The PDK used here is ASAP7 with modified .lib files: the timing, capacitance and power values were changed, while the .lef, .gds and wire RC files are unchanged. All results below are for the modified .lib, and differ from what the original PDK gives.

File: src/rtl/mux_scan_ctrl.sv
// mux_scan_ctrl: scans a dual 4:1 mux channel by channel and hands the captured words to a consumer
module mux_scan_ctrl #(
    parameter int SETTLE = 2
) (
    input  logic       i_clk,
    input  logic       i_rst,
    input  logic       i_start,
    input  logic       i_cont,
    input  logic       i_1Y,
    input  logic       i_2Y,
    input  logic       i_ready,
    output logic       o_B,
    output logic       o_A,
    output logic       o_1G,
    output logic       o_2G,
    output logic [3:0] o_1D,
    output logic [3:0] o_2D,
    output logic       o_valid,
    output logic       o_busy
);
    typedef enum logic [1:0] {ST_IDLE, ST_SETTLE, ST_SAMPLE, ST_HOLD} state_t;
    localparam logic [3:0] CNT_LAST = 4'(SETTLE - 1);
    state_t state_q, state_d;
    logic [1:0] sel_q, sel_d;
    logic [3:0] cnt_q, cnt_d;
    logic [3:0] sh1_q, sh1_d, sh2_q, sh2_d;
    logic [3:0] d1_q, d1_d, d2_q, d2_d;
    logic valid_q, valid_d;
    logic busy_q, busy_d;
    logic [1:0] ba_q, ba_d;
    logic g_q, g_d;
    logic scanning_d;
    // next-state logic; outputs are derived from the next state so they come straight out of flops
    always_comb begin
        state_d = state_q;
        sel_d = sel_q;
        cnt_d = cnt_q;
        sh1_d = sh1_q;
        sh2_d = sh2_q;
        d1_d = d1_q;
        d2_d = d2_q;
        valid_d = valid_q;
        case (state_q)
            ST_IDLE: if (i_start) begin
                state_d = ST_SETTLE;
                sel_d = 2'd0;
                cnt_d = 4'd0;
            end
            ST_SETTLE: begin
                state_d = (cnt_q == CNT_LAST) ? ST_SAMPLE : ST_SETTLE;
                cnt_d = (cnt_q == CNT_LAST) ? cnt_q : cnt_q + 4'd1;
            end
            ST_SAMPLE: begin
                sh1_d[sel_q] = i_1Y;
                sh2_d[sel_q] = i_2Y;
                if (sel_q == 2'd3) begin
                    state_d = ST_HOLD;
                    d1_d = sh1_d;
                    d2_d = sh2_d;
                    valid_d = 1'b1;
                end else begin
                    state_d = ST_SETTLE;
                    sel_d = sel_q + 2'd1;
                    cnt_d = 4'd0;
                end
            end
            default: if (i_ready) begin
                valid_d = 1'b0;
                state_d = i_cont ? ST_SETTLE : ST_IDLE;
                sel_d = 2'd0;
                cnt_d = 4'd0;
            end
        endcase
        scanning_d = (state_d == ST_SETTLE) || (state_d == ST_SAMPLE);
        ba_d = scanning_d ? sel_d : 2'b00;
        g_d = !scanning_d;
        busy_d = (state_d != ST_IDLE);
    end
    // state and registered outputs, reset overrides everything including a scan in flight
    always_ff @(posedge i_clk) begin
        if (i_rst) begin
            state_q <= ST_IDLE;
            sel_q <= 2'd0;
            cnt_q <= 4'd0;
            sh1_q <= 4'h0;
            sh2_q <= 4'h0;
            d1_q <= 4'h0;
            d2_q <= 4'h0;
            valid_q <= 1'b0;
            busy_q <= 1'b0;
            ba_q <= 2'b00;
            g_q <= 1'b1;
        end else begin
            state_q <= state_d;
            sel_q <= sel_d;
            cnt_q <= cnt_d;
            sh1_q <= sh1_d;
            sh2_q <= sh2_d;
            d1_q <= d1_d;
            d2_q <= d2_d;
            valid_q <= valid_d;
            busy_q <= busy_d;
            ba_q <= ba_d;
            g_q <= g_d;
        end
    end
    assign {o_B, o_A} = ba_q;
    assign o_1G = g_q;
    assign o_2G = g_q;
    assign o_1D = d1_q;
    assign o_2D = d2_q;
    assign o_valid = valid_q;
    assign o_busy = busy_q;
endmodule

File: config.mk
export PLATFORM = asap7
export DESIGN_NAME = mux_scan_ctrl
export DESIGN_NICKNAME = d
export VERILOG_FILES = /design/src/rtl/mux_scan_ctrl.sv
export SDC_FILE = /design/constraint.sdc
export NUM_CORES = 1
export LEC_CHECK = 0
export ABC_AREA = 1
export BC_NLDM_LIB_FILES = /design/modified/asap7sc7p5t_AO_RVT_FF_nldm_211120.lib /design/modified/asap7sc7p5t_INVBUF_RVT_FF_nldm_220122.lib /design/modified/asap7sc7p5t_OA_RVT_FF_nldm_211120.lib /design/modified/asap7sc7p5t_SIMPLE_RVT_FF_nldm_211120.lib /design/modified/asap7sc7p5t_SEQ_RVT_FF_nldm_220123.lib
export BUFFER_PORTS_ARGS = -buffer_cell BUFx2_ASAP7_75t_R
export CAP_MARGIN = 25
export CORE_ASPECT_RATIO = 0.75
export CORE_MARGIN = 3
export CORE_UTILIZATION = 40
export CORNER = BC
export DETAILED_ROUTE_END_ITERATION = 16
export PLACE_DENSITY = 0.62
export SLEW_MARGIN = 20
export SYNTH_ARGS = -nofsm -noshare
export SYNTH_HDL_FRONTEND = slang
export SYNTH_SLANG_ARGS = --single-unit
File: constraint.sdc
# times in ps, capacitances in fF
create_clock -name i_clk -period 245 [get_ports i_clk]
set_input_delay 36.75 -clock i_clk [delete_from_list [all_inputs] [get_ports i_clk]]
set_output_delay 36.75 -clock i_clk [all_outputs]
set_load 10 [all_outputs]
File: asap7_excerpts/config.mk
# Some lines of asap7/config.mk
# The design's config.mk overrides what is set with ?=.
export DONT_USE_CELLS          = *x1p*_ASAP7* *xp*_ASAP7*
export DONT_USE_CELLS          += SDF* ICG*
export IO_PLACER_H             ?= M4
export IO_PLACER_V             ?= M5
export MIN_ROUTING_LAYER       ?= M2
export MIN_CLK_ROUTING_LAYER   ?= M4
export MAX_ROUTING_LAYER       ?= M7
File: asap7_excerpts/tech.lef
# Some lines of asap7/lef/asap7_tech_1x_201209.lef
LAYER M1
  TYPE ROUTING ;
  DIRECTION VERTICAL ;
  PITCH 0.036 ;
  WIDTH 0.018 ;
END M1
LAYER M2
  TYPE ROUTING ;
  DIRECTION HORIZONTAL ;
  WIDTH 0.018 ;
  PITCH 0.045 0.036 ;
END M2
LAYER M3
  TYPE ROUTING ;
  DIRECTION VERTICAL ;
  PITCH 0.036 ;
  WIDTH 0.018 ;
END M3
LAYER M4
  TYPE ROUTING ;
  DIRECTION HORIZONTAL ;
  PITCH 0.048 ;
  WIDTH 0.024 ;
END M4
LAYER M5
  TYPE ROUTING ;
  DIRECTION VERTICAL ;
  PITCH 0.048 ;
  WIDTH 0.024 ;
END M5
LAYER M6
  TYPE ROUTING ;
  DIRECTION HORIZONTAL ;
  PITCH 0.064 ;
  WIDTH 0.032 ;
END M6
LAYER M7
  TYPE ROUTING ;
  DIRECTION VERTICAL ;
  PITCH 0.064 ;
  WIDTH 0.032 ;
  TYPE ROUTING ;
  DIRECTION VERTICAL ;
END M7
# Some lines of asap7/lef/asap7sc7p5t_28_R_1x_220121a.lef
SITE asap7sc7p5t
  CLASS CORE ;
  SIZE 0.054 BY 0.270 ;
END asap7sc7p5t
File: asap7_excerpts/setRC.tcl
# Some lines of asap7/setRC.tcl
# kohm/um and fF/um, for estimates until the routed wires are extracted.
set_layer_rc -layer M2 -resistance 4.62311E-02 -capacitance 1.84542E-01
set_layer_rc -layer M3 -resistance 3.63251E-02 -capacitance 1.53955E-01
set_layer_rc -layer M4 -resistance 2.03083E-02 -capacitance 1.89434E-01
set_layer_rc -layer M5 -resistance 1.93005E-02 -capacitance 1.71593E-01
set_layer_rc -layer M6 -resistance 1.18619E-02 -capacitance 1.76146E-01
set_layer_rc -layer M7 -resistance 1.25311E-02 -capacitance 1.47030E-01
set_wire_rc -signal -resistance 3.23151E-02 -capacitance 1.73323E-01
set_wire_rc -clock -resistance 5.13971E-02 -capacitance 1.44549E-01
File: asap7_excerpts/modified/cells.lib
/* modified .lib: these are not the original PDK's values */
/* An excerpt, not the whole library; the values are the modified ones that the flow read. It holds,
   for a selection of cell families, the type with the most total area after synthesis (run 1). Some
   cells of the worst setup path after synthesis (run 1) are included. Delay tables are given for
   some arcs of that path, cut to the rows and columns near its slews and loads. Further tables are
   examples, with their first few index points only. Units and nominal conditions, the same in each
   file, are given once. Other cells, attributes and tables are omitted. */
/* /design/modified/asap7sc7p5t_AO_RVT_FF_nldm_211120.lib (modified) */
library (asap7sc7p5t_AO_RVT_FF_nldm_211120) {
  delay_model : table_lookup;
  capacitive_load_unit (1,ff);
  leakage_power_unit : "1pW";
  time_unit : "1ps";
  voltage_unit : "1V";
  input_threshold_pct_fall : 50;
  input_threshold_pct_rise : 50;
  nom_voltage : 0.77;
  output_threshold_pct_fall : 50;
  output_threshold_pct_rise : 50;
  slew_lower_threshold_pct_fall : 10;
  slew_lower_threshold_pct_rise : 10;
  slew_upper_threshold_pct_fall : 90;
  slew_upper_threshold_pct_rise : 90;
  lu_table_template (delay_template_7x7_x1) {
    variable_1 : input_net_transition;
    variable_2 : total_output_net_capacitance;
  }
  power_lut_template (power_template_7x7_x1) {
    variable_1 : input_transition_time;
    variable_2 : total_output_net_capacitance;
  }
  cell (AO21x1_ASAP7_75t_R) {
    area : 0.08748;
    leakage_power () {
      value : 187.815;
    }
    pin (Y) {
      direction : output;
      function : "(A1 * A2) + (B)";
      max_capacitance : 46.08;
      timing () {
        related_pin : "A1";
        timing_sense : positive_unate;
        timing_type : combinational;
        cell_rise (delay_template_7x7_x1) {
          index_1 ("5, 10");
          index_2 ("0.72, 1.44, 2.88");
          values ( \
            "19.0735, 22.5922, 28.8946", \
            "20.4316, 23.956, 30.2501" \
          );
        }
      }
      internal_power () {
        related_pin : "B";
        when : "(!A1 * !A2)";
        rise_power (power_template_7x7_x1) {
          index_1 ("5, 10, 20");
          index_2 ("0.72, 1.44");
          values ( \
            "0.11958, 0.125206", \
            "0.113839, 0.118468", \
            "0.110477, 0.114673" \
          );
        }
      }
    }
    pin (A1) {
      direction : input;
      capacitance : 0.558007;
    }
    pin (A2) {
      direction : input;
      capacitance : 0.570756;
    }
    pin (B) {
      direction : input;
      capacitance : 0.571017;
    }
  }
}
/* /design/modified/asap7sc7p5t_INVBUF_RVT_FF_nldm_220122.lib (modified) */
library (asap7sc7p5t_INVBUF_RVT_FF_nldm_211120) {
  lu_table_template (delay_template_7x7_x1) {
    variable_1 : input_net_transition;
    variable_2 : total_output_net_capacitance;
  }
  power_lut_template (power_template_7x7_x1) {
    variable_1 : input_transition_time;
    variable_2 : total_output_net_capacitance;
  }
  cell (BUFx6f_ASAP7_75t_R) {
    area : 0.1458;
    leakage_power () {
      value : 412.269;
    }
    pin (Y) {
      direction : output;
      function : "A";
      max_capacitance : 184.32;
      timing () {
        related_pin : "A";
        timing_sense : positive_unate;
        timing_type : combinational;
        cell_fall (delay_template_7x7_x1) {
          index_1 ("10, 20, 40");
          index_2 ("2.88, 5.76, 11.52, 23.04");
          values ( \
            "24.4581, 27.4209, 32.4734, 41.3527", \
            "30.0863, 33.095, 38.0549, 46.9293", \
            "38.1641, 41.3397, 46.5296, 55.5954" \
          );
        }
      }
    }
    pin (A) {
      direction : input;
      capacitance : 1.09319;
    }
  }
  cell (INVx1_ASAP7_75t_R) {
    area : 0.04374;
    leakage_power () {
      value : 56.426;
    }
    pin (Y) {
      direction : output;
      function : "!A";
      max_capacitance : 46.08;
      internal_power () {
        related_pin : "A";
        rise_power (power_template_7x7_x1) {
          index_1 ("5, 10, 20");
          index_2 ("0.72, 1.44");
          values ( \
            "0.149869, 0.154352", \
            "0.144299, 0.146996", \
            "0.146244, 0.147299" \
          );
        }
      }
    }
    pin (A) {
      direction : input;
      capacitance : 0.731576;
    }
  }
  cell (INVx3_ASAP7_75t_R) {
    area : 0.0729;
    pin (Y) {
      direction : output;
      function : "!A";
      max_capacitance : 92.16;
      timing () {
        related_pin : "A";
        timing_sense : negative_unate;
        timing_type : combinational;
        cell_fall (delay_template_7x7_x1) {
          index_1 ("40, 80, 160");
          index_2 ("2.88, 5.76");
          values ( \
            "11.3105, 16.2005", \
            "14.1439, 20.6917", \
            "17.2605, 25.9202" \
          );
        }
      }
    }
    pin (A) {
      direction : input;
      capacitance : 2.09661;
    }
  }
}
/* /design/modified/asap7sc7p5t_OA_RVT_FF_nldm_211120.lib (modified) */
library (asap7sc7p5t_OA_RVT_FF_nldm_211120) {
  lu_table_template (delay_template_7x7_x1) {
    variable_1 : input_net_transition;
    variable_2 : total_output_net_capacitance;
  }
  cell (OA211x2_ASAP7_75t_R) {
    area : 0.11664;
    pin (Y) {
      direction : output;
      function : "(A1 * B * C) + (A2 * B * C)";
      max_capacitance : 92.16;
      timing () {
        related_pin : "A2";
        timing_sense : positive_unate;
        timing_type : combinational;
        cell_fall (delay_template_7x7_x1) {
          index_1 ("20, 40, 80");
          index_2 ("1.44, 2.88");
          values ( \
            "27.6814, 30.5792", \
            "33.545, 36.4191", \
            "42.2985, 45.3488" \
          );
        }
      }
    }
    pin (A1) {
      direction : input;
      capacitance : 0.443756;
    }
    pin (A2) {
      direction : input;
      capacitance : 0.467744;
    }
    pin (B) {
      direction : input;
      capacitance : 0.358354;
    }
    pin (C) {
      direction : input;
      capacitance : 0.366754;
    }
  }
  cell (OAI21x1_ASAP7_75t_R) {
    area : 0.11664;
    leakage_power () {
      value : 112.637;
    }
    pin (Y) {
      direction : output;
      function : "(!A1 * !A2) + (!B)";
      max_capacitance : 46.08;
    }
    pin (A1) {
      direction : input;
      capacitance : 1.01615;
    }
    pin (A2) {
      direction : input;
      capacitance : 0.884714;
    }
    pin (B) {
      direction : input;
      capacitance : 1.13069;
    }
  }
}
/* /design/modified/asap7sc7p5t_SIMPLE_RVT_FF_nldm_211120.lib (modified) */
library (asap7sc7p5t_SIMPLE_RVT_FF_nldm_250407) {
  lu_table_template (delay_template_7x7) {
    variable_1 : input_net_transition;
    variable_2 : total_output_net_capacitance;
  }
  cell (AND3x1_ASAP7_75t_R) {
    area : 0.08748;
    cell_leakage_power : 88.9856;
    leakage_power () {
      value : 88.9856;
    }
    pin (Y) {
      direction : output;
      function : "(A * B * C)";
      max_capacitance : 46.08;
      timing () {
        related_pin : "A";
        timing_sense : positive_unate;
        timing_type : combinational;
        cell_rise (delay_template_7x7) {
          index_1 ("5, 10, 20");
          index_2 ("0.72, 1.44, 2.88");
          values ( \
            "17.9585, 20.8772, 25.8611", \
            "19.3902, 22.2927, 27.2689", \
            "22.2282, 25.1459, 30.1377" \
          );
        }
      }
    }
    pin (A) {
      direction : input;
      capacitance : 0.614123;
    }
    pin (B) {
      direction : input;
      capacitance : 0.5757;
    }
    pin (C) {
      direction : input;
      capacitance : 0.606692;
    }
  }
  cell (NAND2x1_ASAP7_75t_R) {
    area : 0.08748;
    cell_leakage_power : 141.664;
    leakage_power () {
      value : 141.664;
    }
    pin (Y) {
      direction : output;
      function : "(!A) + (!B)";
      max_capacitance : 46.08;
    }
    pin (A) {
      direction : input;
      capacitance : 1.10056;
    }
    pin (B) {
      direction : input;
      capacitance : 1.10216;
    }
  }
  cell (NAND2x2_ASAP7_75t_R) {
    area : 0.1458;
    pin (Y) {
      direction : output;
      function : "(!A) + (!B)";
      max_capacitance : 92.16;
      timing () {
        related_pin : "B";
        timing_sense : negative_unate;
        timing_type : combinational;
        cell_rise (delay_template_7x7) {
          index_1 ("10, 20");
          index_2 ("5.76, 11.52");
          values ( \
            "19.6721, 30.5729", \
            "24.3852, 35.322" \
          );
        }
      }
    }
    pin (A) {
      direction : input;
      capacitance : 2.14107;
    }
    pin (B) {
      direction : input;
      capacitance : 2.2662;
    }
  }
  cell (NOR2x2_ASAP7_75t_R) {
    area : 0.1458;
    cell_leakage_power : 107.346;
    leakage_power () {
      value : 107.346;
    }
    pin (Y) {
      direction : output;
      function : "(!A * !B)";
      max_capacitance : 92.16;
      timing () {
        related_pin : "A";
        timing_sense : negative_unate;
        timing_type : combinational;
        cell_fall (delay_template_7x7) {
          index_1 ("20, 40, 80, 160");
          index_2 ("2.88, 5.76");
          values ( \
            "22.785, 29.5538", \
            "29.4149, 38.1976", \
            "38.2405, 49.7975", \
            "50.2098, 65.2565" \
          );
        }
      }
    }
    pin (A) {
      direction : input;
      capacitance : 2.36131;
    }
    pin (B) {
      direction : input;
      capacitance : 2.49377;
    }
  }
  cell (OR3x1_ASAP7_75t_R) {
    area : 0.08748;
    cell_leakage_power : 82.9996;
    leakage_power () {
      value : 82.9996;
    }
    pin (Y) {
      direction : output;
      function : "(A) + (B) + (C)";
      max_capacitance : 46.08;
      timing () {
        related_pin : "A";
        timing_sense : positive_unate;
        timing_type : combinational;
        cell_rise (delay_template_7x7) {
          index_1 ("5, 10, 20");
          index_2 ("0.72, 1.44");
          values ( \
            "15.6773, 18.9438", \
            "17.8858, 21.1564", \
            "20.9024, 24.2201" \
          );
        }
      }
    }
    pin (A) {
      direction : input;
      capacitance : 0.732138;
    }
    pin (B) {
      direction : input;
      capacitance : 0.686769;
    }
    pin (C) {
      direction : input;
      capacitance : 0.72382;
    }
  }
  cell (XOR2x2_ASAP7_75t_R) {
    area : 0.16038;
    cell_leakage_power : 225.54;
    leakage_power () {
      value : 225.54;
    }
    pin (Y) {
      direction : output;
      function : "(A * !B) + (!A * B)";
      max_capacitance : 92.16;
      timing () {
        related_pin : "A";
        timing_sense : non_unate;
        timing_type : combinational;
        cell_rise (delay_template_7x7) {
          index_1 ("5, 10, 20");
          index_2 ("1.44, 2.88, 5.76");
          values ( \
            "38.4923, 42.8002, 50.1337", \
            "40.9374, 45.2522, 52.5841", \
            "45.1897, 49.5082, 56.8447" \
          );
        }
      }
    }
    pin (A) {
      direction : input;
      capacitance : 0.876327;
    }
    pin (B) {
      direction : input;
      capacitance : 0.951931;
    }
  }
}
/* /design/modified/asap7sc7p5t_SEQ_RVT_FF_nldm_220123.lib (modified) */
library (asap7sc7p5t_SEQ_RVT_FF_nldm_220123) {
  lu_table_template (delay_template_7x7) {
    variable_1 : input_net_transition;
    variable_2 : total_output_net_capacitance;
  }
  power_lut_template (passive_power_template_7x1) {
    variable_1 : input_transition_time;
  }
  cell (DFFHQNx1_ASAP7_75t_R) {
    area : 0.2916;
    leakage_power () {
      value : 311.945;
    }
    pin (QN) {
      direction : output;
      function : "IQN";
      max_capacitance : 46.08;
      timing () {
        related_pin : "CLK";
        timing_sense : non_unate;
        timing_type : rising_edge;
        cell_rise (delay_template_7x7) {
          index_1 ("5, 10, 20");
          index_2 ("2.88, 5.76, 11.52");
          values ( \
            "46.3609, 56.298, 73.6925", \
            "48.0387, 57.9981, 75.407", \
            "50.8711, 60.8098, 78.2029" \
          );
        }
      }
    }
    pin (CLK) {
      direction : input;
      capacitance : 0.495909;
      internal_power () {
        when : "(!D * !QN)";
        fall_power (passive_power_template_7x1) {
          index_1 ("5, 10");
          values ( \
            "0.82483, 0.818172" \
          );
        }
      }
    }
    pin (D) {
      direction : input;
      capacitance : 0.590282;
    }
    ff (IQN,IQNN) {
      clocked_on : "CLK";
      next_state : "!D";
    }
  }
}
The following results are with the modified .lib, not the original.
# Cells and area after synthesis (run 1), for the excerpt's cell types
# synth_cells_by_type
lib_cell	count	area_um2
DFFHQNx1	27	7.873
AO21x1	29	2.537
INVx1	49	2.143
AND3x1	14	1.225
OAI21x1	10	1.166
NAND2x1	13	1.137
BUFx6f	4	0.583
NAND2x2	2	0.292
OA211x2	2	0.233
INVx3	3	0.219
XOR2x2	1	0.160
NOR2x2	1	0.146
OR3x1	1	0.087
types not in the excerpt (8)	28	3.018
total	184	20.820

# Slew, load and delay along the worst setup path after synthesis (run 1)
# OpenSTA, ideal clock, no wires.
# synth_launch
kind	register -> register
launch_clk_at_ps	0.0
# synth_path_arcs
lib_cell	pins	edge_in_out	input_transition_ps	fanout	load_cap_fF	cell_delay_ps	t_out_ps
DFFHQNx1	CLK->QN	rise->rise	0.0	5	5.05	52.1	52.1
INVx3	A->Y	rise->fall	41.4	3	3.90	13.2	65.3
NAND2x2	B->Y	fall->rise	16.5	9	7.46	26.0	91.3
NOR2x2	A->Y	rise->fall	46.6	4	4.03	34.6	125.8
BUFx6f	A->Y	fall->fall	39.5	8	7.63	42.8	168.7
OA211x2	A2->Y	fall->fall	20.2	1	1.09	27.0	195.7
BUFx6f	A->Y	fall->fall	10.8	1	0.59	22.5	218.2
# synth_capture
t_arrival_ps	218.2
t_required_ps	236.2
path_slack_ps	18.0

The following results are with the modified .lib, not the original.
==> flow_metrics.py, run 1 <==
metrics = {
    "run_status": {
        "status": "finished, final reports clean",
    },
    "sta": {
        "slew_violations": 0,
        "setup_violations": 0,
        "period_needed_ps": 227,
        "fin_tns_setup_ps": 0,
        "hold_viol_final": 0,
        "rsz0062_at_grt": "no",
        "slew_headroom_pct": 76.3,
        "max_freq_mhz": 4400,
        "post-route-period-util_pct": 92.9,
        "clock_skew_ps": 7.77,
        "worstMarginPinSlew_ps": 76.0,
    },
    "finish": {
        "drive_above_1_share_pct": 22.8,
        "instances_no_fill": 246,
        "area_growth_pct": 10.9,
        "utilization_pct": 47.1,
        "fin_area_um2": 23.1,
        "n_antenna_cell": 0,
        "fin_nets": 210,
    },
    "global_routing": {
        "grt_pass1_vias": 1254,
        "grt_remaining_overflow": 0,
        "grt_start_max_net_pins": 16,
        "grt_use_total_pct": 2.61,
        "grt_pass1_wl_um": 596,
    },
    "drt": {
        "vias": 1408,
        "drc_errors": 0,
        "drtIter0Drc": 47,
        "wl_m3_um": 162,
        "ant_nets": 0,
        "drt-m2-wl_um": 159,
        "vias_per_cell": 5.72,
        "drt-total-wl_um": 375,
        "wl_m4_um": 35,
        "top_layer_used": "M5",
        "wl_per_cell_um": 1.52,
        "dr.pass1.iters": 2,
    },
    "worst_setup_path": {
        "crit_chain": "INVx3 > NAND2x2 > NOR2x2 > BUFx3 > AOI21x1",
        "worst_setup_path_end_kind": "flop",
        "cp_data_required_time_ps": 305,
        "crit_start": "state_q[1]",
        "critPathArrivalTime_ps": 287,
        "crit_family": "simple AND/OR/NAND/NOR gates",
        "reg2reg_from": "state_q[1]",
        "crit_slowest_cell": "DFFHQNx1",
        "critical-path-max-stage-delay_ps": 66,
        "startpoint_type": "flop",
        "worst_r2r_path_depth": 5,
        "setup.worst_path.class": "reg2reg",
        "cp_num_cells": 5,
        "path_buf_inv": 2,
        "cp_max_fo": 9,
    },
    "place": {
        "dp_hpwl_um": 313,
        "dpl-instance-area_um2": 22.7,
        "numPortBuffers": 20,
        "placed_cells_incl_taps": 241,
        "gp_congestion": 0.510,
    },
    "clock_network": {
        "clock_path_buffers": 2,
        "clkSinkCount": 27,
        "cts_tree": "done",
        "clk_pin_slew_ps": 61,
        "clockRootBuffer": "BUFx2",
        "worstSkewPairLatency_ps": 72,
        "cts_buffers": 3,
        "h-tree-depth": 1,
        "ctsResizeCount": 0,
        "ctsHoldBuffers": 1,
        "cts_setup_buffers": 0,
    },
    "synth": {
        "ys_seq_area_share_pct": 37.8,
        "synthTopCellsByCount": "INVx1 (49), AO21x1 (29), DFFHQNx1 (27), AND3x1 (14), NAND2x1 (13)",
        "synth.top_cell.area_share_pct": 37.8,
        "yosys-top-cells-area": "DFFHQNx1 (38%), AO21x1 (12%), INVx1 (10%), AND3x1 (5.9%), OAI21x1 (5.6%)",
        "syn_nets": 191,
        "yosys_warnings": 1,
        "yosysMostFrequentCell": "INVx1",
        "syn_inst": 184,
        "synthFlopType": "DFFHQNx1",
        "syn_area_per_cell_um2": 0.113,
        "synth_top_cell_by_area": "DFFHQNx1",
        "async_flop_share_pct": 0,
        "post_synth_num_cell_types": 21,
        "syn_area_um2": 20.8,
        "synth-seq-cells": 27,
    },
    "floorplan": {
        "die-area_um2": 176,
        "ioPinCount": 21,
        "coreArea_um2": 49.1,
        "fp.dieH_um": 12.2,
        "initial_core_util_pct": 42.4,
        "fp.dieW_um": 14.3,
        "rows": 22,
    },
    "power": {
        "leakage_nw": 26.3,
        "ir_drop_mv": 3.12,
        "power.density_nw_per_um2": 13800,
    },
    "worst_hold_path": {
        "holdPathStages": 4,
        "hold_start": "i_1Y",
        "hold_path_class": "in2reg",
    },
    "job": {
        "drv_cap": 0,
    },
}
[per-layer routing]
metal	up-vias	track usage [%]
M7	-	0
M6	0	0
M5	0	0.826
M4	17	1.57
M3	64	4.65
M2	725	5.71
M1	602	-
[final timing paths]
check / to / slack, ps
min: o_1D[3] / 11
max: o_1D[0] / 18
max reg2reg: o_1D[0] / 18
min reg2reg: o_2D[3] / 56
[placed cells by master, fill, tap and decap left out, drive strengths merged]
master / n
INV: 53
AO21: 29
DFFHQN: 27
BUF: 26
NAND2: 15
AND3: 14
OAI21: 10
AND2: 9
AOI21: 9
OAI22: 2
OA211: 2
NOR2: 1
OR3: 1
NAND3: 1
OA31: 1
AND4: 1
XOR2: 1
[flip-flops by register name (all words and copies together) (netlist names)]
register  flops
sh2_q         3
state_q       2
sel_q         2
o_valid       1
o_2D          4
sh1_q         3
o_busy        1
cnt_q         4
ba_q          2
o_1D          4
o_1G          1
[logic make-up after synthesis]
family | share of synthesized area, %
buffers and inverters | 16.1
AO/OA/AOI/OAI | 26.4
AND/OR/NAND/NOR | 18.9
flip-flops | 37.8
XOR/XNOR | 0.770
[power by group]
| part | switching [mW] | internal [mW] | leakage, nW |
|---|---|---|---|
| Sequential | 0.00394 | 0.198 | 9.14 |
| Combinational | 0.0351 | 0.0158 | 16.9 |
| Clock | 0.0493 | 0.0170 | 0.263 |
| Total | 0.0883 | 0.231 | 26.3 |
[layout make-up]
cell class                 instances  area, um^2
inverter                          52        2.36
timing repair buffer              23        1.71
clock buffer                       3       0.219
multi-input combinational         96        9.59
clock inverter                     1      0.0583
fill                             259        26.0
tap                               44        1.28
sequential                        27        7.87
[per-stage QoR]
stage / hold slack [ps] / worst slack, ps / total power, mW
floorplan: 53.6 / 18.0 / 0.249
global placement: 55.1 / 28.9 / 0.257
detailed placement: 55.1 / 23.4 / 0.257
CTS: 11.0 / 17.4 / 0.321
global route: 8.54 / 9.00 / 0.329
finish: 11.3 / 17.5 / 0.319
[worst min-delay path, delay by kind of cell]
kind	cells	cell delay [ps]
buffers and inverters	2	32
AO/OA/AOI/OAI	1	25
AND/OR/NAND/NOR	1	9
(Power assumes the default switching activity.)
==> run 2, diff against run 1 <==
- CELL_PAD_IN_SITES_DETAIL_PLACEMENT: unset -> 2
- CELL_PAD_IN_SITES_GLOBAL_PLACEMENT: unset -> 2
- CORE_UTILIZATION: 40 -> 36
- PLACE_DENSITY: 0.62 -> 0.83
The following results are with the modified .lib, not the original.
==> run 2 against run 1 <==
Compared with the run above:
- hold slack lost 2.2 ps
- power grew 0.15%
- die area grew 6.0%
- utilization shrank 4.6 points
- fmax shrank 1.4%
- clock power is essentially flat
- via count grew 1.3%
- combinational power grew 0.8%
- cell area is essentially flat
==> flow_metrics.py, run 2 (synthesis gave the netlist of run 1 again) <==
metrics = {
    "power": {
        "leakage_nw": 26.2,
        "power.density_nw_per_um2": 13800,
        "ir_drop_mv": 3.70,
        "p_total_mw": 0.320,
    },
    "worst_setup_path": {
        "crit_slowest_cell": "DFFHQNx1",
        "critical-path-max-stage-delay_ps": 66,
        "reg2reg_from": "state_q[1]",
        "critPathArrivalTime_ps": 290,
        "worst_setup_path_end_kind": "flop",
        "cp_data_required_time_ps": 304,
        "setup.worst_path.class": "reg2reg",
        "cp_max_fo": 9,
        "crit_chain": "INVx3 > NAND2x2 > NOR2x2 > BUFx3 > AOI21x1",
        "startpoint_type": "flop",
        "crit_start": "state_q[1]",
    },
    "place": {
        "gp_congestion": 0.517,
        "numPortBuffers": 20,
        "dpl-instance-area_um2": 22.8,
        "dp_hpwl_um": 389,
        "pre_cts_slack_ps": 19.5,
        "placed_cells_incl_taps": 243,
    },
    "sta": {
        "setup_violations": 0,
        "max_freq_mhz": 4330,
        "rsz0062_at_grt": "no",
        "fin_hold_ws_ps": 9.10,
        "slew_violations": 0,
        "post-route-period-util_pct": 94.2,
        "fin_tns_setup_ps": 0,
        "slew_headroom_pct": 77.0,
        "worstMarginPinSlew_ps": 73.7,
        "clock_skew_ps": 6.75,
        "period_needed_ps": 231,
        "setup_slack_ps": 14.2,
        "hold_viol_final": 0,
    },
    "finish": {
        "area_growth_pct": 10.9,
        "n_antenna_cell": 0,
        "instances_no_fill": 247,
        "fin_nets": 209,
        "fin_area_um2": 23.1,
        "drive_above_1_share_pct": 22.4,
        "layout_commonest_cell": "INVx1",
        "utilization_pct": 42.5,
        "mostFrequentLayoutCells": "INVx1 (49), AO21x1 (29), DFFHQNx1 (27)",
    },
    "floorplan": {
        "die-area_um2": 186,
        "rows": 23,
        "fp.dieH_um": 12.6,
        "ioPinCount": 21,
        "coreArea_um2": 54.3,
        "fp.dieW_um": 14.8,
        "initial_core_util_pct": 38.3,
    },
    "clock_network": {
        "clockRootBuffer": "BUFx2",
        "cts_tree": "done",
        "clock_path_buffers": 2,
        "clk_pin_slew_ps": 61,
        "clkSinkCount": 27,
        "cts_buffers": 3,
        "ctsHoldBuffers": 0,
        "worstSkewPairLatency_ps": 71,
        "h-tree-depth": 1,
        "ctsResizeCount": 0,
        "cts_setup_buffers": 0,
    },
    "global_routing": {
        "grt_use_total_pct": 3.02,
        "grt_start_max_net_pins": 17,
        "grt_pass1_vias": 1460,
        "grt_pass1_wl_um": 727,
        "grt_remaining_overflow": 0,
    },
    "drt": {
        "vias": 1427,
        "wl_m3_um": 216,
        "drt-total-wl_um": 461,
        "wl_m4_um": 45,
        "drtIter0Drc": 31,
        "wl_per_cell_um": 1.87,
        "dr.pass1.iters": 2,
        "vias_per_cell": 5.78,
        "drt-m2-wl_um": 181,
        "ant_nets": 0,
        "drc_errors": 0,
    },
    "job": {
        "drv_cap": 0,
    },
    "worst_hold_path": {
        "hold_start": "i_rst",
        "hold_path_class": "in2reg",
    },
    "run_status": {
        "status": "finished, final reports clean",
    },
}
## run 2: cell types whose count changed in the layout (fill, tap and decap cells not counted), sizes merged
cell / previous run / this run
BUF: 26 / 25
## run 2: power by group
| group | leakage [nW] | switching, mW | internal, mW |
|---|---|---|---|
| sequential | 9.14 | 0.00400 | 0.198 |
| clock | 0.263 | 0.0493 | 0.0171 |
| combinational | 16.8 | 0.0357 | 0.0156 |
## run 2: area by class of cell
| type | instances | area (um^2) |
|---|---|---|
| fill | 356 | 31.2 |
| multi-input combinational | 96 | 9.59 |
| sequential | 27 | 7.87 |
| inverter | 52 | 2.36 |
| timing repair buffer | 22 | 1.63 |
| tap | 46 | 1.34 |
| clock buffer | 3 | 0.219 |
| clock inverter | 1 | 0.0583 |
## run 2: metal layers
layer,GRT usage (%),share of wire (%),vias to the layer above
M5,0.825,3.7,0
M1,-,-,600
M7,0,0,-
M3,5.78,47,51
M2,6.17,39,760
M4,1.95,9.8,16
M6,0,0,0
## run 2: final timing paths
check                  end  slack [ps]  cells past startpoint
setup / recovery   o_2D[0]          14                      5
hold / removal    cnt_q[1]           9                      4
setup reg to reg   o_2D[0]          14                      5
hold reg to reg    o_2D[3]          57                      2
## run 2: critical path: cells and delay by family, from the launching register on
kind / cells / cell delay, ps
flip-flops: 1 / 66
AO/OA/AOI/OAI: 1 / 18
buffers and inverters: 2 / 66
AND/OR/NAND/NOR: 2 / 68
